The PDK used here is ASAP7 with modified .lib files: the timing, capacitance and power values were changed, while the .lef, .gds and wire RC files are unchanged. All results below are for the modified .lib, and differ from what the original PDK gives.

File: config.mk
export PLATFORM = asap7
export DESIGN_NAME = clock_divider_multi
export DESIGN_NICKNAME = d
export VERILOG_FILES = /design/src/rtl/clock_divider_multi.sv
export SDC_FILE = /design/constraint.sdc
export NUM_CORES = 1
export LEC_CHECK = 0
export BC_NLDM_LIB_FILES = /design/modified/asap7sc7p5t_AO_RVT_FF_nldm_211120.lib /design/modified/asap7sc7p5t_INVBUF_RVT_FF_nldm_220122.lib /design/modified/asap7sc7p5t_OA_RVT_FF_nldm_211120.lib /design/modified/asap7sc7p5t_SIMPLE_RVT_FF_nldm_211120.lib /design/modified/asap7sc7p5t_SEQ_RVT_FF_nldm_220123.lib
export BUFFER_PORTS_ARGS = -buffer_cell BUFx2_ASAP7_75t_R
export CORE_ASPECT_RATIO = 0.75
export CORE_MARGIN = 1
export CORE_UTILIZATION = 48
export CORNER = BC
export CTS_CLUSTER_DIAMETER = 15
export DETAILED_ROUTE_END_ITERATION = 12
export PLACE_DENSITY = 0.81
export SETUP_SLACK_MARGIN = 2.0
export SKIP_CTS_REPAIR_TIMING = 1
export SYNTH_ARGS = -nofsm -noshare
export SYNTH_HDL_FRONTEND = slang
export SYNTH_SLANG_ARGS = --single-unit
File: constraint.sdc
# times in ps, capacitances in fF
create_clock -name clk_in -period 385 [get_ports clk_in]
set_input_delay 19.25 -clock clk_in [delete_from_list [all_inputs] [get_ports clk_in]]
set_output_delay 19.25 -clock clk_in [all_outputs]
set_load 10 [all_outputs]
File: src/rtl/clock_divider_multi.sv
// Multi-channel 50%-duty clock divider with per-channel rise ticks and a shared phase-realign strobe.
// Divider and enable changes are only honoured at half-period boundaries, so outputs never glitch.
module clock_divider_multi #(
   parameter int WIDTH    = 16,
   parameter int CHANNELS = 4
) (
   input  logic                      clk_in,
   input  logic                      reset,
   input  logic [CHANNELS*WIDTH-1:0] divider,
   input  logic [CHANNELS-1:0]       enable,
   input  logic                      sync,
   output logic [CHANNELS-1:0]       clk_out,
   output logic [CHANNELS-1:0]       tick,
   output logic [CHANNELS-1:0]       running
);

   localparam logic [0:0]       IDLE = 1'b0;
   localparam logic [0:0]       RUN  = 1'b1;
   localparam logic [WIDTH-1:0] ZERO = {WIDTH{1'b0}};
   localparam logic [WIDTH-1:0] ONE  = {{(WIDTH-1){1'b0}}, 1'b1};

   for (genvar c = 0; c < CHANNELS; c++) begin : g_ch
      logic [0:0]       state_r;
      logic [WIDTH-1:0] n_act_r;
      logic [WIDTH-1:0] count_r;
      logic             clk_r;
      logic             tick_r;
      logic [WIDTH-1:0] div_s;
      logic             go_s;
      logic             term_s;

      assign div_s  = divider[c*WIDTH +: WIDTH];
      assign go_s   = enable[c] && (div_s != ZERO);
      // n_act_r is never zero while in RUN, so the subtraction cannot wrap
      assign term_s = (count_r == (n_act_r - ONE));

      // Per-channel state machine: sync beats a coincident boundary, disable-while-low exits at once
      always_ff @(posedge clk_in) begin
         if (reset) begin
            state_r <= IDLE;
            n_act_r <= ZERO;
            count_r <= ZERO;
            clk_r   <= 1'b0;
            tick_r  <= 1'b0;
         end else begin
            case (state_r)
               IDLE: begin
                  clk_r   <= 1'b0;
                  tick_r  <= 1'b0;
                  count_r <= ZERO;
                  if (go_s) begin
                     state_r <= RUN;
                     n_act_r <= div_s;
                  end else begin
                     state_r <= IDLE;
                  end
               end
               RUN: begin
                  tick_r <= 1'b0;
                  if (sync) begin
                     count_r <= ZERO;
                     clk_r   <= 1'b0;
                     if (go_s) begin
                        n_act_r <= div_s;
                     end else begin
                        state_r <= IDLE;
                     end
                  end else if (!clk_r && !enable[c]) begin
                     state_r <= IDLE;
                     count_r <= ZERO;
                  end else if (term_s) begin
                     count_r <= ZERO;
                     if (!clk_r) begin
                        if (go_s) begin
                           clk_r   <= 1'b1;
                           tick_r  <= 1'b1;
                           n_act_r <= div_s;
                        end else begin
                           state_r <= IDLE;
                        end
                     end else begin
                        clk_r <= 1'b0;
                        if (go_s) begin
                           n_act_r <= div_s;
                        end else begin
                           state_r <= IDLE;
                        end
                     end
                  end else begin
                     count_r <= count_r + ONE;
                  end
               end
               default: begin
                  state_r <= IDLE;
                  n_act_r <= ZERO;
                  count_r <= ZERO;
                  clk_r   <= 1'b0;
                  tick_r  <= 1'b0;
               end
            endcase
         end
      end

      assign clk_out[c] = clk_r;
      assign tick[c]    = tick_r;
      assign running[c] = (state_r == RUN);
   end

endmodule

File: asap7_excerpts/config.mk
# Excerpt of asap7/config.mk
# The design's config.mk overrides what is set with ?=.
export DONT_USE_CELLS          = *x1p*_ASAP7* *xp*_ASAP7*
export DONT_USE_CELLS          += SDF* ICG*
export MIN_ROUTING_LAYER       ?= M2
export MIN_CLK_ROUTING_LAYER   ?= M4
export MAX_ROUTING_LAYER       ?= M7
File: asap7_excerpts/tech.lef
# Excerpt of asap7/lef/asap7_tech_1x_201209.lef
LAYER M1
  TYPE ROUTING ;
  DIRECTION VERTICAL ;
  PITCH 0.036 ;
  WIDTH 0.018 ;
END M1
LAYER M2
  TYPE ROUTING ;
  DIRECTION HORIZONTAL ;
  WIDTH 0.018 ;
  PITCH 0.045 0.036 ;
END M2
LAYER M3
  TYPE ROUTING ;
  DIRECTION VERTICAL ;
  PITCH 0.036 ;
  WIDTH 0.018 ;
END M3
LAYER M4
  TYPE ROUTING ;
  DIRECTION HORIZONTAL ;
  PITCH 0.048 ;
  WIDTH 0.024 ;
END M4
LAYER M5
  TYPE ROUTING ;
  DIRECTION VERTICAL ;
  PITCH 0.048 ;
  WIDTH 0.024 ;
END M5
LAYER M6
  TYPE ROUTING ;
  DIRECTION HORIZONTAL ;
  PITCH 0.064 ;
  WIDTH 0.032 ;
END M6
LAYER M7
  TYPE ROUTING ;
  DIRECTION VERTICAL ;
  PITCH 0.064 ;
  WIDTH 0.032 ;
  TYPE ROUTING ;
  DIRECTION VERTICAL ;
END M7
# Excerpt of asap7/lef/asap7sc7p5t_28_R_1x_220121a.lef
SITE asap7sc7p5t
  CLASS CORE ;
  SIZE 0.054 BY 0.270 ;
END asap7sc7p5t
File: asap7_excerpts/setRC.tcl
# Excerpt of asap7/setRC.tcl
# Resistance in kohm and capacitance in fF, per um of wire. Final timing uses extracted values instead.
set_layer_rc -layer M2 -resistance 4.62311E-02 -capacitance 1.84542E-01
set_layer_rc -layer M3 -resistance 3.63251E-02 -capacitance 1.53955E-01
set_layer_rc -layer M4 -resistance 2.03083E-02 -capacitance 1.89434E-01
set_layer_rc -layer M5 -resistance 1.93005E-02 -capacitance 1.71593E-01
set_layer_rc -layer M6 -resistance 1.18619E-02 -capacitance 1.76146E-01
set_layer_rc -layer M7 -resistance 1.25311E-02 -capacitance 1.47030E-01
set_wire_rc -signal -resistance 3.23151E-02 -capacitance 1.73323E-01
set_wire_rc -clock -resistance 5.13971E-02 -capacitance 1.44549E-01
File: asap7_excerpts/modified/cells.lib
/* modified .lib (not the original values) */
/* An excerpt, not the whole library; the values are the modified ones that the flow read. It holds,
   for a selection of cell families, the type with the most instances after synthesis of the first
   run. Some cells of the worst setup path after layout of the first run are included. Delay tables
   are given for some arcs of that path, cut to the rows and columns near its slews and loads. Where
   several tables fit an arc's edges, the slowest sets its delay; tables that set no delay on this
   path are left out. The other tables are samples, cut to their first index points. Units and
   nominal conditions, the same in each file, are given once. Other cells, attributes and tables are
   omitted. */
/* /design/modified/asap7sc7p5t_AO_RVT_FF_nldm_211120.lib (modified) */
library (asap7sc7p5t_AO_RVT_FF_nldm_211120) {
  delay_model : table_lookup;
  capacitive_load_unit (1,ff);
  leakage_power_unit : "1pW";
  time_unit : "1ps";
  voltage_unit : "1V";
  nom_voltage : 0.77;
  lu_table_template (delay_template_7x7_x1) {
    variable_1 : input_net_transition;
    variable_2 : total_output_net_capacitance;
  }
  cell (AO21x1_ASAP7_75t_R) {
    area : 0.08748;
    leakage_power () {
      value : 94.3174;
    }
    pin (Y) {
      direction : output;
      function : "(A1 * A2) + (B)";
      timing () {
        related_pin : "A1";
        timing_sense : positive_unate;
        timing_type : combinational;
        cell_rise (delay_template_7x7_x1) {
          index_1 ("5, 10");
          index_2 ("0.72, 1.44");
          values ( \
            "11.075, 13.118", \
            "11.8635, 13.91" \
          );
        }
      }
    }
    pin (A1) {
      direction : input;
      capacitance : 0.601408;
    }
    pin (A2) {
      direction : input;
      capacitance : 0.615148;
    }
    pin (B) {
      direction : input;
      capacitance : 0.615429;
    }
  }
}
/* /design/modified/asap7sc7p5t_INVBUF_RVT_FF_nldm_220122.lib (modified) */
library (asap7sc7p5t_INVBUF_RVT_FF_nldm_211120) {
  lu_table_template (delay_template_7x7_x1) {
    variable_1 : input_net_transition;
    variable_2 : total_output_net_capacitance;
  }
  cell (BUFx2_ASAP7_75t_R) {
    area : 0.0729;
    leakage_power () {
      value : 60.885;
    }
    pin (Y) {
      direction : output;
      function : "A";
      timing () {
        related_pin : "A";
        timing_sense : positive_unate;
        timing_type : combinational;
        cell_rise (delay_template_7x7_x1) {
          index_1 ("5, 10, 20");
          index_2 ("1.44, 2.88");
          values ( \
            "21.3028, 25.142", \
            "23.8625, 27.692", \
            "28.3988, 32.2043" \
          );
        }
      }
    }
    pin (A) {
      direction : input;
      capacitance : 0.600124;
    }
  }
  cell (INVx1_ASAP7_75t_R) {
    area : 0.04374;
    leakage_power () {
      value : 26.4191;
    }
    pin (Y) {
      direction : output;
      function : "!A";
      timing () {
        related_pin : "A";
        timing_sense : negative_unate;
        timing_type : combinational;
        cell_rise (delay_template_7x7_x1) {
          index_1 ("5, 10, 20");
          index_2 ("0.72, 1.44");
          values ( \
            "5.97175, 8.24243", \
            "7.67116, 10.176", \
            "10.0762, 13.4033" \
          );
        }
      }
    }
    pin (A) {
      direction : input;
      capacitance : 0.55381;
    }
  }
}
/* /design/modified/asap7sc7p5t_OA_RVT_FF_nldm_211120.lib (modified) */
library (asap7sc7p5t_OA_RVT_FF_nldm_211120) {
  lu_table_template (delay_template_7x7_x1) {
    variable_1 : input_net_transition;
    variable_2 : total_output_net_capacitance;
  }
  cell (OA211x2_ASAP7_75t_R) {
    area : 0.11664;
    leakage_power () {
      value : 81.3038;
    }
    pin (Y) {
      direction : output;
      function : "(A1 * B * C) + (A2 * B * C)";
      timing () {
        related_pin : "C";
        timing_sense : positive_unate;
        timing_type : combinational;
        when : "(A1 * A2 * B)";
        cell_fall (delay_template_7x7_x1) {
          index_1 ("10, 20, 40");
          index_2 ("5.76, 11.52");
          values ( \
            "60.4799, 73.3713", \
            "65.9416, 78.8935", \
            "77.7711, 90.663" \
          );
        }
      }
    }
    pin (A1) {
      direction : input;
      capacitance : 0.427521;
    }
    pin (A2) {
      direction : input;
      capacitance : 0.450631;
    }
    pin (B) {
      direction : input;
      capacitance : 0.345243;
    }
    pin (C) {
      direction : input;
      capacitance : 0.353336;
    }
  }
}
/* /design/modified/asap7sc7p5t_SIMPLE_RVT_FF_nldm_211120.lib (modified) */
library (asap7sc7p5t_SIMPLE_RVT_FF_nldm_250407) {
  lu_table_template (delay_template_7x7) {
    variable_1 : input_net_transition;
    variable_2 : total_output_net_capacitance;
  }
  power_lut_template (power_template_7x7) {
    variable_1 : input_transition_time;
    variable_2 : total_output_net_capacitance;
  }
  cell (AND2x4_ASAP7_75t_R) {
    area : 0.1458;
    pin (Y) {
      direction : output;
      function : "(A * B)";
      timing () {
        related_pin : "A";
        timing_sense : positive_unate;
        timing_type : combinational;
        cell_fall (delay_template_7x7) {
          index_1 ("40, 80");
          index_2 ("2.88, 5.76");
          values ( \
            "37.3092, 40.877", \
            "48.4256, 52.264" \
          );
        }
      }
    }
    pin (A) {
      direction : input;
      capacitance : 1.11701;
    }
    pin (B) {
      direction : input;
      capacitance : 1.07643;
    }
  }
  cell (AND3x1_ASAP7_75t_R) {
    area : 0.08748;
    cell_leakage_power : 49.6514;
    leakage_power () {
      value : 49.6514;
    }
    pin (Y) {
      direction : output;
      function : "(A * B * C)";
      internal_power () {
        related_pin : "C";
        rise_power (power_template_7x7) {
          index_1 ("5, 10, 20");
          index_2 ("0.72, 1.44, 2.88");
          values ( \
            "0.481626, 0.494705, 0.510489", \
            "0.467425, 0.480363, 0.496195", \
            "0.454248, 0.462712, 0.476816" \
          );
        }
      }
    }
    pin (A) {
      direction : input;
      capacitance : 0.646789;
    }
    pin (B) {
      direction : input;
      capacitance : 0.606323;
    }
    pin (C) {
      direction : input;
      capacitance : 0.638963;
    }
  }
  cell (MAJx2_ASAP7_75t_R) {
    area : 0.13122;
    cell_leakage_power : 86.049;
    leakage_power () {
      value : 86.049;
    }
    pin (Y) {
      direction : output;
      function : "(A * B) + (A * C) + (B * C)";
      timing () {
        related_pin : "A";
        timing_sense : positive_unate;
        timing_type : combinational;
        cell_rise (delay_template_7x7) {
          index_1 ("5, 10");
          index_2 ("1.44, 2.88, 5.76");
          values ( \
            "24.9512, 28.8115, 35.4154", \
            "27.1198, 30.9741, 37.5619" \
          );
        }
      }
    }
    pin (A) {
      direction : input;
      capacitance : 0.706295;
    }
    pin (B) {
      direction : input;
      capacitance : 1.33825;
    }
    pin (C) {
      direction : input;
      capacitance : 1.15245;
    }
  }
  cell (NAND2x1_ASAP7_75t_R) {
    area : 0.08748;
    cell_leakage_power : 64.2601;
    leakage_power () {
      value : 64.2601;
    }
    pin (Y) {
      direction : output;
      function : "(!A) + (!B)";
      timing () {
        related_pin : "A";
        timing_sense : negative_unate;
        timing_type : combinational;
        cell_rise (delay_template_7x7) {
          index_1 ("5, 10, 20");
          index_2 ("0.72, 1.44, 2.88");
          values ( \
            "7.75494, 9.7572, 13.6493", \
            "9.39398, 11.4082, 15.3268", \
            "12.2943, 14.6909, 18.764" \
          );
        }
      }
    }
    pin (A) {
      direction : input;
      capacitance : 1.18688;
    }
    pin (B) {
      direction : input;
      capacitance : 1.1886;
    }
  }
  cell (NOR2x1_ASAP7_75t_R) {
    area : 0.08748;
    cell_leakage_power : 34.8634;
    leakage_power () {
      value : 34.8634;
    }
    pin (Y) {
      direction : output;
      function : "(!A * !B)";
      timing () {
        related_pin : "A";
        timing_sense : negative_unate;
        timing_type : combinational;
        cell_rise (delay_template_7x7) {
          index_1 ("5, 10, 20");
          index_2 ("0.72, 1.44");
          values ( \
            "11.395, 14.5675", \
            "13.4417, 16.7155", \
            "16.0786, 19.9819" \
          );
        }
      }
    }
    pin (A) {
      direction : input;
      capacitance : 0.893341;
    }
    pin (B) {
      direction : input;
      capacitance : 0.905436;
    }
  }
  cell (OR3x1_ASAP7_75t_R) {
    area : 0.08748;
    cell_leakage_power : 66.2541;
    leakage_power () {
      value : 66.2541;
    }
    pin (Y) {
      direction : output;
      function : "(A) + (B) + (C)";
    }
    pin (A) {
      direction : input;
      capacitance : 0.666769;
    }
    pin (B) {
      direction : input;
      capacitance : 0.625451;
    }
    pin (C) {
      direction : input;
      capacitance : 0.659193;
    }
  }
  cell (OR5x2_ASAP7_75t_R) {
    area : 0.13122;
    pin (Y) {
      direction : output;
      function : "(A) + (B) + (C) + (D) + (E)";
      timing () {
        related_pin : "B";
        timing_sense : positive_unate;
        timing_type : combinational;
        cell_fall (delay_template_7x7) {
          index_1 ("10, 20");
          index_2 ("1.44, 2.88, 5.76");
          values ( \
            "36.5557, 40.2077, 46.045", \
            "38.6649, 42.3161, 48.1556" \
          );
        }
      }
    }
    pin (A) {
      direction : input;
      capacitance : 0.578608;
    }
    pin (B) {
      direction : input;
      capacitance : 0.532994;
    }
    pin (C) {
      direction : input;
      capacitance : 0.530965;
    }
    pin (D) {
      direction : input;
      capacitance : 0.530839;
    }
    pin (E) {
      direction : input;
      capacitance : 0.573651;
    }
  }
  cell (XNOR2x2_ASAP7_75t_R) {
    area : 0.16038;
    cell_leakage_power : 129.667;
    leakage_power () {
      value : 129.667;
    }
    pin (Y) {
      direction : output;
      function : "(A * B) + (!A * !B)";
      timing () {
        related_pin : "B";
        timing_sense : negative_unate;
        timing_type : combinational;
        when : "!A";
        cell_fall (delay_template_7x7) {
          index_1 ("20, 40, 80");
          index_2 ("1.44, 2.88, 5.76");
          values ( \
            "29.884, 32.6822, 37.283", \
            "32.7384, 35.5108, 40.0721", \
            "36.7339, 39.4854, 44.0658" \
          );
        }
      }
      internal_power () {
        related_pin : "B";
        rise_power (power_template_7x7) {
          index_1 ("5, 10");
          index_2 ("1.44, 2.88");
          values ( \
            "1.1147, 1.13229", \
            "1.10405, 1.12059" \
          );
        }
      }
    }
    pin (A) {
      direction : input;
      capacitance : 1.158;
    }
    pin (B) {
      direction : input;
      capacitance : 1.08534;
    }
  }
}
/* /design/modified/asap7sc7p5t_SEQ_RVT_FF_nldm_220123.lib (modified) */
library (asap7sc7p5t_SEQ_RVT_FF_nldm_220123) {
  lu_table_template (delay_template_7x7) {
    variable_1 : input_net_transition;
    variable_2 : total_output_net_capacitance;
  }
  power_lut_template (passive_power_template_7x1) {
    variable_1 : input_transition_time;
  }
  cell (DFFHQNx1_ASAP7_75t_R) {
    area : 0.2916;
    leakage_power () {
      value : 126.586;
    }
    pin (QN) {
      direction : output;
      function : "IQN";
      timing () {
        related_pin : "CLK";
        timing_sense : non_unate;
        timing_type : rising_edge;
        cell_rise (delay_template_7x7) {
          index_1 ("20, 40, 80");
          index_2 ("2.88, 5.76, 11.52");
          values ( \
            "53.2046, 63.5992, 81.7902", \
            "57.434, 67.8274, 86.0181", \
            "62.9343, 73.3292, 91.5084" \
          );
        }
      }
    }
    pin (CLK) {
      direction : input;
      capacitance : 0.53245;
      internal_power () {
        when : "(!D * !QN)";
        fall_power (passive_power_template_7x1) {
          index_1 ("5, 10, 20");
          values ( \
            "1.01461, 1.00642, 0.999135" \
          );
        }
      }
    }
    pin (D) {
      direction : input;
      capacitance : 0.633777;
    }
    ff (IQN,IQNN) {
      clocked_on : "CLK";
      next_state : "!D";
    }
  }
}
Results with the modified .lib:
### After elaboration in Yosys (flattened, before gate mapping)

Index checks and enable logic that the tools add are counted.

| operators by class | value |
|---|---|
| add/subtract/negate cells | 8 |
| multipliers | 0 |
| div/mod/pow operators | 0 |
| magnitude comparators | 0 |
| eq/ne operators | 12 |
| shift operators | 0 |
| muxes and demuxes | 92 |
| bitwise gates (word level) | 4 |
| reductions and logical operators | 24 |

Operators with widths:

| kind | number |
|---|---|
| $mux W16 | 28 |
| $pmux W16 S2 | 8 |
| $add A16 B1 Y16 const B | 4 |
| $eq A16 B16 Y1 | 4 |
| $reduce_bool A16 Y1 | 4 |
| $sub A16 B1 Y16 const B | 4 |
| $mux W1 | 44 |
| $pmux W1 S2 | 12 |
| $ne A3 B2 Y1 const B | 4 |
| $ne A3 B3 Y1 const B | 4 |
| $logic_and A1 B1 Y1 | 8 |
| $logic_not A1 Y1 | 8 |
| $reduce_and A2 Y1 | 4 |
| $not A1 Y1 | 4 |

| word-level totals | value |
|---|---|
| flip-flop bits (word level) | 140 |
| bits in latches | 0 |
| memory bits (writable) | 0 |
| bits in read-only memories | 0 |
| logic and storage cells | 160 |
| memories kept | 0 |

### Logic depth before layout (Yosys ltp)

Gate-level depths: netlist of the first run.

| depth | value |
|---|---|
| depth in word-level cells | 8 |
| depth in mapped cells | 11 |
| depth with buffers taken out | 7 |

### Least setup slack after synthesis of the first run

Ideal clock, no wire load.

| timing path | value |
|---|---|
| kind | register -> register |
| start point | register g_ch[1].n_act_r[5] |
| end point | register g_ch[1].count_r[0] |
| data arrival time | 428.3 ps |
| required time | 374.2 ps |
| path slack | -54.1 ps |
| cell stages (with the launch flop) | 11 |
| path buffers | 3 |
| clock period less this slack | 439.1 ps |
| cell sequence | DFFHQNx1 > BUFx2 > AND4x1 > AND5x1 > XNOR2x2 > OR5x1 > OR5x2 > OA211x2 > BUFx6f > BUFx12f > AND2x4 |

| on the way | value |
|---|---|
| cells in the longest elaborated chain, start to end | 6 |

Ends and longest elaborated chain:

| item | line | source |
|---|---|---|
| from (decl) | 24 | `logic [WIDTH-1:0] n_act_r;` |
| from (signal assigned) | 53 | `n_act_r <= div_s;` |
| from (signal assigned) | 64 | `n_act_r <= div_s;` |
| from (signal assigned) | 77 | `n_act_r <= div_s;` |
| $sub A16 B1 Y16 | 35 | `assign term_s = (count_r == (n_act_r - ONE));` |
| $eq A16 B16 Y1 | 35 |  |
| $mux W16 | 71 | `end else if (term_s) begin` |
| $mux W16 | 68 | `end else if (!clk_r && !enable[c]) begin` |
| $mux W16 | 60 | `if (sync) begin` |
| $pmux W16 S2 | 46 | `case (state_r)` |
| to (signal assigned) | 90 | `count_r <= count_r + ONE;` |
| to (decl) | 25 | `logic [WIDTH-1:0] count_r;` |

No other way between the ends.
A chain may end at the register's enable or synchronous reset.

### Final worst setup path of the first run

| timing path | value |
|---|---|
| start point | register g_ch[1].n_act_r[5] |
| end point | register g_ch[1].count_r[13] |

The elaborated chain is that of the path after synthesis.

### Use of the excerpt's cells after synthesis of the first run

Cells by type:

| cell | number | area (um2) |
|---|---|---|
| DFFHQNx1 | 140 | 40.824 |
| INVx1 | 85 | 3.718 |
| BUFx2 | 83 | 6.051 |
| AND3x1 | 80 | 6.998 |
| NAND2x1 | 53 | 4.636 |
| XNOR2x2 | 50 | 8.019 |
| NOR2x1 | 49 | 4.287 |
| AO21x1 | 47 | 4.112 |
| OA211x2 | 43 | 5.016 |
| OR3x1 | 34 | 2.974 |
| AND2x4 | 6 | 0.875 |
| MAJx2 | 1 | 0.131 |
| OR5x2 | 1 | 0.131 |
| other types (25) | 303 | 40.037 |
| total | 975 | 127.808 |

### Cell delays on the worst setup path of the routed design of the first run

Loads are pin plus wire capacitance. Wire resistance can move a delay away from a plain table lookup.

| launch | value |
|---|---|
| kind | register -> register |
| clock arrival at the launching flip-flop | 111.4 ps |

Arc by arc:

| cell | timing arc | transitions | wire delay to the input (ps) | input transition (ps) | load (fF) | cell delay (ps) |
|---|---|---|---|---|---|---|
| DFFHQNx1 | CLK->QN | rise->rise | 0.0 | 22.2 | 3.81 | 56.9 |
| AND4x2 | D->Y | rise->rise | 0.4 | 36.4 | 4.46 | 54.2 |
| AND5x1 | C->Y | rise->rise | 0.5 | 33.9 | 1.44 | 52.7 |
| XNOR2x2 | B->Y | rise->fall | 0.2 | 25.3 | 1.42 | 30.6 |
| OR5x1 | B->Y | fall->fall | 0.1 | 9.2 | 0.57 | 28.3 |
| OR5x2 | B->Y | fall->fall | 0.0 | 10.5 | 2.02 | 38.1 |
| OA211x2 | C->Y | fall->fall | 0.1 | 15.7 | 10.42 | 73.1 |
| AND2x4 | A->Y | fall->fall | 2.2 | 59.1 | 0.67 | 39.8 |

| at the end point | value |
|---|---|
| data arrival time | 488.5 ps |
| required time | 492.2 ps |
| path slack | 3.7 ps |

Results with the modified .lib:
==> results.txt, run 1 <==
Synth top area share: 0.319
first-pass iteration count of the detailed router: 4
Starting Density: 0.484
H-tree depth: 4
vias in the first global route: 8178
Slew HR: 0.531
min Tclk post-route: 381 ps
Layout Area Growth over Synthesis: 25.6%
Clk pwr share: 0.321
Iteration-0 DRC Markers: 166
Final WS setup: 3.69 ps
Seq/Total Area, Yosys: 0.319
status: complete, no violations
R2R Setup Slk: 4 ps
placed cells: 1134
IO Count: 83
DRC: 0
skew final: 7.41 ps
Worst setup EP type: flip-flop
die span in y: 16.1 µm
vias per inst: 7.19
post-route insts no fill: 1402
maximum vdd drop: 3.63 mV
largest net degree at the start of global routing: 36
GR Overflow Total: 0
final hold vios: 0
most common cell after layout, fill and taps aside: BUFx2
Pleak: 80.6 nW
number of I/O port buffers: 82
commonest cells after routing, fill and taps aside: BUFx2 (312), DFFHQNx1 (138), INVx1 (86), AND3x1 (79), BUFx3 (63)
share of cells above drive strength 1: 0.498
Synth cell types: 38
fmax: 2620 MHz
mapped cell area: 128 µm²
maximum clock path buffer count: 2
post-DP HPWL: 1860 µm
Mapped Cells: 975
Req. time, crit path: 492 ps
first-pass GRT wire length: 3920 µm
Worst-Skew Late Latency: 112 ps
CTS Sinks: 140
Switching Share: 0.250
final WL: 2760 µm
crit share post-route: 0.990
pwr/cell area: 11100 nW/µm²
Critical Path Source Type: flip-flop
WS Path Type: flip-flop to flip-flop
RSZ-0062 raised after global routing: yes
final setup vio count: 0
Syn Area/Cell: 0.131 µm²
multi-input logic area: 78.2 µm²
Internal: 1.34 mW
Hold Crit Class: primary input to flip-flop
Sequential cell area: 40.9 µm²
leading area contributor after synthesis: DFFHQNx1
remaining antenna violation count: 0
pre-CTS setup slack: -18.3 ps
crit path DAT: 489 ps
final core occ: 0.608
routability cong.: 0.579
Wirelength per Cell: 1.97 µm
share of power burned in registers: 0.455
Syn Nets: 1046
row count: 52
clk root buf: BUFx4
YS warnings: 1
Final Net Count: 1356
TritonCTS Buffers: 17
core area: 264 µm²
DIE WIDTH: 20.8 µm
Worst-Margin Slew: 150 ps
via count: 10100
async set-reset flop share out of synthesis: 0
Comb pwr share: 0.224
Slew Limit Fails: 0
Seq cells post-synth: 140
Reg clk slew, reported paths: 22 ps
Most used DFF post-synth: DFFHQNx1
Worst Path Max Fanout: 8
switching power: 0.446 mW
ant diodes: 0
Fillers: 1195
Max-cap violations: 0
Synth area leaders: DFFHQNx1 (32%), XNOR2x2 (6.3%), XOR2x2 (5.6%), AND3x1 (5.5%), AOI221x1 (5.3%)
global-route usage over all layers: 0.0886
CTS tree: done
die area: 336 µm²
-- power groups by stage --
stage	clock, mW	combinational, mW	sequential (mW)
2_1_floorplan	0	0.292	0.844
3_3_place_gp	0	0.341	0.841
3_5_place_dp	0	0.344	0.841
4_1_cts	0.577	0.345	0.811
5_1_grt	0.596	0.413	0.814
6_report	0.573	0.399	0.812
-- Yosys cell counts, drive strengths merged, types with 20 or more instances --
| cell | number |
|---|---|
| AOI221 | 33 |
| DFFHQN | 140 |
| OR4 | 28 |
| NAND2 | 53 |
| INV | 85 |
| XOR2 | 45 |
| AO21 | 47 |
| AND2 | 33 |
| OAI21 | 28 |
| NOR2 | 49 |
| AND3 | 80 |
| OR3 | 35 |
| OA211 | 43 |
| XNOR2 | 50 |
| OR5 | 20 |
| BUF | 91 |
| AND4 | 20 |
-- sequential cells by signal, summed over array words and instances (netlist names) --
register / cells
g_ch.n_act_r: 64
g_ch.clk_r: 4
g_ch.state_r: 4
g_ch.tick_r: 4
g_ch.count_r: 64
-- final cells by class --
class | instances | area share
Clock buffer | 20 | 0.0270
Clock inverter | 12 | 0.0111
Inverter | 85 | 0.0232
Multi-Input combinational cell | 664 | 0.487
Sequential cell | 140 | 0.255
Tap cell | 104 | 0.0189
Timing Repair Buffer | 377 | 0.178
-- final timing paths --
kind                                    start                          endpoint  depth (start not counted)
max           g_ch[1].n_act_r[5]$_SDFFE_PP0P_    g_ch[1].count_r[13]$_SDFF_PP0_                          7
max reg2reg   g_ch[1].n_act_r[5]$_SDFFE_PP0P_    g_ch[1].count_r[13]$_SDFF_PP0_                          7
min reg2reg  g_ch[1].n_act_r[15]$_SDFFE_PP0P_  g_ch[1].n_act_r[15]$_SDFFE_PP0P_                          1
min                               divider[17]   g_ch[1].n_act_r[1]$_SDFFE_PP0P_                          6
-- critical path, stage by stage (launching register included) --
cell      delay, ps
DFFHQNx1         57
AND4x2           54
AND5x1           53
XNOR2x2          31
OR5x1            28
OR5x2            38
OA211x2          73
AND2x4           40
-- layer usage --
| layer | vias up | global-route usage | wire [µm] |
|---|---|---|---|
| M3 | 497 | 0.166 | 1330 |
| M6 | 0 | 0 | 0 |
| M5 | 0 | 0.0206 | 63 |
| M2 | 5461 | 0.221 | 1120 |
| M7 | - | 0 | 0 |
| M1 | 4053 | - | - |
| M4 | 70 | 0.0252 | 243 |
-- metrics by stage --
stage,hold slack (ps),cell area [µm²],total power [mW],setup TNS [ps]
final,1.85,160,1.78,0
after global routing,-0.192,160,1.82,-0.872
after CTS,-68.0,143,1.73,-635
after detailed placement,47.1,137,1.18,-569
after global placement,47.2,137,1.18,-353
after floorplan,29.4,130,1.14,-422
-- kinds of logic (layout without fill, tap and decap cells) --
family	count (synthesis)	in the layout	synth area share
buf+inv	176	494	0.0846
compound gates	197	200	0.200
simple gates	366	368	0.276
xor+xnor	95	95	0.119
fa+ha+maj	1	1	0.00103
flops	140	140	0.319
(Power assumes the default switching activity.)
==> run 2, diff against run 1 <==
--- a/config.mk
+++ b/config.mk
@@ -7,13 +7,15 @@
 export LEC_CHECK = 0
 export BC_NLDM_LIB_FILES = /design/modified/asap7sc7p5t_AO_RVT_FF_nldm_211120.lib /design/modified/asap7sc7p5t_INVBUF_RVT_FF_nldm_220122.lib /design/modified/asap7sc7p5t_OA_RVT_FF_nldm_211120.lib /design/modified/asap7sc7p5t_SIMPLE_RVT_FF_nldm_211120.lib /design/modified/asap7sc7p5t_SEQ_RVT_FF_nldm_220123.lib
 export BUFFER_PORTS_ARGS = -buffer_cell BUFx2_ASAP7_75t_R
+export CELL_PAD_IN_SITES_DETAIL_PLACEMENT = 0
+export CELL_PAD_IN_SITES_GLOBAL_PLACEMENT = 2
 export CORE_ASPECT_RATIO = 0.75
 export CORE_MARGIN = 1
-export CORE_UTILIZATION = 48
+export CORE_UTILIZATION = 36
 export CORNER = BC
 export CTS_CLUSTER_DIAMETER = 15
 export DETAILED_ROUTE_END_ITERATION = 12
-export PLACE_DENSITY = 0.81
+export PLACE_DENSITY = 0.88
 export SETUP_SLACK_MARGIN = 2.0
 export SKIP_CTS_REPAIR_TIMING = 1
 export SYNTH_ARGS = -nofsm -noshare
Results with the modified .lib:
==> results.txt, run 2 (synthesis gave the netlist of run 1 again) <==
status: complete, no violations
Final Net Count: 1326
vias in the first global route: 8149
placed cells: 1150
die area: 435 µm²
most common cell after layout, fill and taps aside: BUFx2
final hold vios: 0
Final WS setup: 6.46 ps
Wirelength per Cell: 2.01 µm
Placed Area: 137 µm²
switching power: 0.472 mW
Switching Share: 0.242
Comb pwr share: 0.200
H-tree depth: 4
GRT M4 Usage: 0.0233
min Tclk post-route: 379 ps
clk root buf: BUFx8
Clk pwr share: 0.384
share of cells above drive strength 1: 0.490
largest net degree at the start of global routing: 37
row count: 60
Final Cell Area: 160 µm²
maximum clock path buffer count: 2
grt M2 use: 0.195
Slew HR: 0.461
DRC: 0
Worst-Skew Late Latency: 106 ps
post-DP HPWL: 2010 µm
Regs by FF count: g_ch.count_r: 64 flops, g_ch.n_act_r: 64 flops
first-pass GRT wire length: 4080 µm
Hold Crit Class: primary input to flip-flop
Internal: 1.48 mW
Req. time, crit path: 485 ps
vias per inst: 7.01
pwr/cell area: 12200 nW/µm²
Worst setup EP type: flip-flop
GRT busiest layer: M2
Worst-Margin Slew: 172 ps
max incr delay on CP: 72 ps
core area: 352 µm²
pre-CTS setup slack: -7.33 ps
share of power burned in registers: 0.416
GR Overflow Total: 0
Worst Path Max Fanout: 8
CTS Sinks: 140
IO Count: 83
commonest cells after routing, fill and taps aside: BUFx2 (285), DFFHQNx1 (138), INVx1 (85), AND3x1 (79), BUFx3 (58)
skew final: 8.20 ps
CTS tree: done
first-pass iteration count of the detailed router: 3
global-route usage over all layers: 0.0726
Reg clk slew, reported paths: 19 ps
Starting Density: 0.363
Iteration-0 DRC Markers: 181
remaining antenna violation count: 0
number of I/O port buffers: 82
post-route insts no fill: 1388
crit path DAT: 478 ps
Crit-path slowest cell: OA211x2
Pleak: 81.6 nW
ant diodes: 0
WS Path Type: flip-flop to flip-flop
Critical Path Source Type: flip-flop
routability cong.: 0.570
Layout Area Growth over Synthesis: 25.5%
RSZ-0062 raised after global routing: no
fmax: 2640 MHz
TritonCTS Buffers: 17
crit-path cells: AND4x2, BUFx6f, BUFx3, AND4x2, XNOR2x2, OR5x2, OA211x2, AND2x4
maximum vdd drop: 6.95 mV
CP dominant cell by count: AND4x2
DIE WIDTH: 23.8 µm
crit share post-route: 0.983
Max-cap violations: 0
Slew Limit Fails: 0
M3 Track Usage GR: 0.125
die span in y: 18.3 µm
final WL: 2790 µm
final setup vio count: 0
via count: 9731
==> run 2: changes by cell type in the layout (fill, tap and decap cells not counted), sizes merged <==
cell | previous run | this run
AND4 | 22 | 20
AOI211 | 8 | 7
BUF | 397 | 370
CKINVDC | 3 | 1
INV | 94 | 96
==> run 2: routing by layer <==
| metal | wire length, µm | vias up |
|---|---|---|
| M2 | 1300 | 5297 |
| M6 | 0 | 0 |
| M5 | 48 | 0 |
| M7 | 0 | - |
| M1 | - | 3985 |
| M3 | 1260 | 390 |
| M4 | 180 | 59 |
==> run 2: worst paths after layout <==
| check | startpoint | to | slack (ps) | cells after the start |
|---|---|---|---|---|
| worst max register to register | g_ch[1].n_act_r[3]$_SDFFE_PP0P_ | g_ch[1].count_r[0]$_SDFF_PP0_ | 6 | 8 |
| worst min register to register | g_ch[1].n_act_r[15]$_SDFFE_PP0P_ | g_ch[1].n_act_r[15]$_SDFFE_PP0P_ | 50 | 1 |
| worst max-delay path | g_ch[1].n_act_r[3]$_SDFFE_PP0P_ | g_ch[1].count_r[0]$_SDFF_PP0_ | 6 | 8 |
| worst min-delay path | divider[50] | g_ch[3].n_act_r[2]$_SDFFE_PP0P_ | 2 | 4 |
==> run 2: critical path: cells and delay by family, from the launching register on <==
family	cells	cell delay [ps]
and+or+nand+nor	4	166
AOI/OAI and AO/OA	1	72
buffers and inverters	2	56
DFF	1	47
xor gates and xnor gates	1	30
==> run 2: power groups by stage <==
stage	logic [mW]	registers [mW]	clock network [mW]
after floorplan	0.292	0.844	0
after global placement	0.345	0.841	0
after detailed placement	0.346	0.841	0
after CTS	0.347	0.813	0.757
after global routing	0.407	0.813	0.777
final	0.391	0.813	0.750
==> run 2: cell type report <==
type | instances | area (µm²)
Clock buffer | 20 | 6.27
Clock inverter | 12 | 1.34
Fill cell | 1656 | 191
Inverter | 85 | 3.72
Multi-Input combinational cell | 661 | 77.8
Sequential cell | 140 | 40.9
Tap cell | 120 | 3.50
Timing Repair Buffer | 350 | 26.9
==> run 2: through the flow <==
step | utilization | setup TNS (ps) | power [mW] | hold slack [ps]
after detailed placement | 0.391 | -70.2 | 1.19 | 49.3
after global placement | 0.391 | -36.1 | 1.19 | 49.4
after floorplan | - | -422 | 1.14 | 29.4
after CTS | 0.412 | -112 | 1.92 | -61.0
final | 0.456 | 0 | 1.95 | 1.81
after global routing | 0.456 | 0 | 2.00 | 0.169
==> run 3, diff against run 2 <==
--- a/config.mk
+++ b/config.mk
@@ -16,8 +16,9 @@
 export CTS_CLUSTER_DIAMETER = 15
 export DETAILED_ROUTE_END_ITERATION = 12
 export PLACE_DENSITY = 0.88
+export RECOVER_POWER = 25
+export REMOVE_ABC_BUFFERS = 1
 export SETUP_SLACK_MARGIN = 2.0
-export SKIP_CTS_REPAIR_TIMING = 1
 export SYNTH_ARGS = -nofsm -noshare
 export SYNTH_HDL_FRONTEND = slang
 export SYNTH_SLANG_ARGS = --single-unit
Results with the modified .lib:
==> results.txt, run 3 (synthesis gave the netlist of run 1 again) <==
fmax: 2640 MHz
maximum vdd drop: 7.36 mV
die span in y: 18.3 µm
Slew HR: 0.607
maximum clock path buffer count: 2
ant diodes: 0
Pleak: 81.2 nW
Layout Area Growth over Synthesis: 24.6%
Iteration-0 DRC Markers: 209
Final WS setup: 5.76 ps
most common cell after layout, fill and taps aside: BUFx2
Critical Path Source Type: flip-flop
final hold vios: 0
Worst setup EP type: flip-flop
Starting Density: 0.363
CTS tree: done
TritonCTS Buffers: 17
final WL: 2810 µm
share of cells above drive strength 1: 0.482
pwr/cell area: 12300 nW/µm²
crit share post-route: 0.985
Final Net Count: 1331
row count: 60
core area: 352 µm²
Worst-Skew Late Latency: 106 ps
post-DP HPWL: 1970 µm
R2R Path Start: g_ch[1].n_act_r[3]$_SDFFE_PP0P_
Worst Path Max Fanout: 8
Regs by FF count: g_ch.count_r: 64 flops, g_ch.n_act_r: 64 flops
routability cong.: 0.563
IO Count: 83
Critical R2R Capture: g_ch[1].count_r[0]$_SDFF_PP0_
skew final: 8.25 ps
commonest cells after routing, fill and taps aside: BUFx2 (287), DFFHQNx1 (140), INVx1 (87), AND3x1 (80), BUFx3 (63)
critical hold path startpoint: divider[52]
final setup vio count: 0
crit path DAT: 479 ps
Max-cap violations: 0
Reg clk slew, reported paths: 19 ps
first-pass iteration count of the detailed router: 4
WS Path Type: flip-flop to flip-flop
H-tree depth: 4
largest net degree at the start of global routing: 36
vias per inst: 7.12
via count: 9921
GR Overflow Total: 0
number of I/O port buffers: 82
global-route usage over all layers: 0.0789
Reg2Reg Depth: 8
vias in the first global route: 9242
Worst-Margin Slew: 126 ps
Req. time, crit path: 485 ps
Hold Path Cell Cnt: 4
Placed Area: 137 µm²
R2R Setup Slk: 6 ps
Final Cell Area: 159 µm²
status: complete, no violations
DIE WIDTH: 23.8 µm
DRC: 0
Hold Crit Class: primary input to flip-flop
min Tclk post-route: 379 ps
clk root buf: BUFx8
die area: 435 µm²
Slew Limit Fails: 0
Hold Crit Endpoint: g_ch[3].n_act_r[4]$_SDFFE_PP0P_
Pwr Total: 1.95 mW
remaining antenna violation count: 0
first-pass GRT wire length: 4490 µm
pre-CTS setup slack: -17.8 ps
RSZ-0062 raised after global routing: no
Wirelength per Cell: 2.02 µm
CTS Sinks: 140
## run 3: power breakdown
part / internal, mW / switching [mW]
Combinational: 0.222 / 0.167
Sequential: 0.792 / 0.0183
Clock: 0.465 / 0.288
## run 3: critical path, stage by stage, from the launching register on
cell	delay, ps
DFFHQNx1	45
AND4x2	38
BUFx3	36
OR4x1	27
OA211x2	45
OR5x1	34
OR5x2	41
OA211x2	71
AND2x4	36
## run 3: cell type report
cell class | instances | area, µm²
Multi-Input combinational cell | 660 | 76.3
Inverter | 85 | 3.72
Clock buffer | 20 | 6.27
Timing Repair Buffer | 356 | 27.3
Fill cell | 1651 | 192
Tap cell | 120 | 3.50
Clock inverter | 12 | 1.34
Sequential cell | 140 | 40.8
## run 3: worst max path at each step
stage                                     from                        endpoint  cells past startpoint
2_1_floorplan  g_ch[1].n_act_r[1]$_SDFFE_PP0P_  g_ch[1].count_r[10]$_SDFF_PP0_                      7
3_5_place_dp   g_ch[1].n_act_r[1]$_SDFFE_PP0P_   g_ch[1].count_r[1]$_SDFF_PP0_                      7
5_1_grt        g_ch[1].n_act_r[3]$_SDFFE_PP0P_   g_ch[1].count_r[0]$_SDFF_PP0_                      8
3_3_place_gp   g_ch[1].n_act_r[1]$_SDFFE_PP0P_   g_ch[1].count_r[1]$_SDFF_PP0_                      7
6_report       g_ch[1].n_act_r[3]$_SDFFE_PP0P_   g_ch[1].count_r[0]$_SDFF_PP0_                      8
4_1_cts        g_ch[1].n_act_r[1]$_SDFFE_PP0P_   g_ch[1].count_r[1]$_SDFF_PP0_                      7
## run 3: routing by layer
metal	wire [µm]	vias up	track usage	part of all wire
M4	223	88	0.0290	0.079
M6	0	0	0	0
M2	1260	5403	0.195	0.45
M3	1240	439	0.143	0.44
M5	85	0	0.0204	0.030
M1	-	3991	-	-
M7	0	-	0	0
## run 3: stage by stage
| step | hold slack, ps | std cells | utilization | TNS [ps] |
|---|---|---|---|---|
| 2_1_floorplan | 12.9 | 884 | - | -1607 |
| 3_3_place_gp | 50.5 | 1155 | 0.388 | -118 |
| 3_5_place_dp | 49.7 | 1155 | 0.388 | -162 |
| 4_1_cts | 0.582 | 1391 | 0.452 | 0 |
| 5_1_grt | 2.79 | 1393 | 0.453 | 0 |
| 6_report | 3.60 | 1393 | 0.453 | 0 |
## run 3: timing repair
action | 4_1_cts | 5_1_grt
gates resized for setup | 2 | 1
hold buffers | 203 | 0
pin swaps | 1 | 6
setup buffers | 0 | 2
endpoints found under the setup margin | 44 | 21
hold endpoints to repair | 101 | 0
gates cloned | 1 | 0
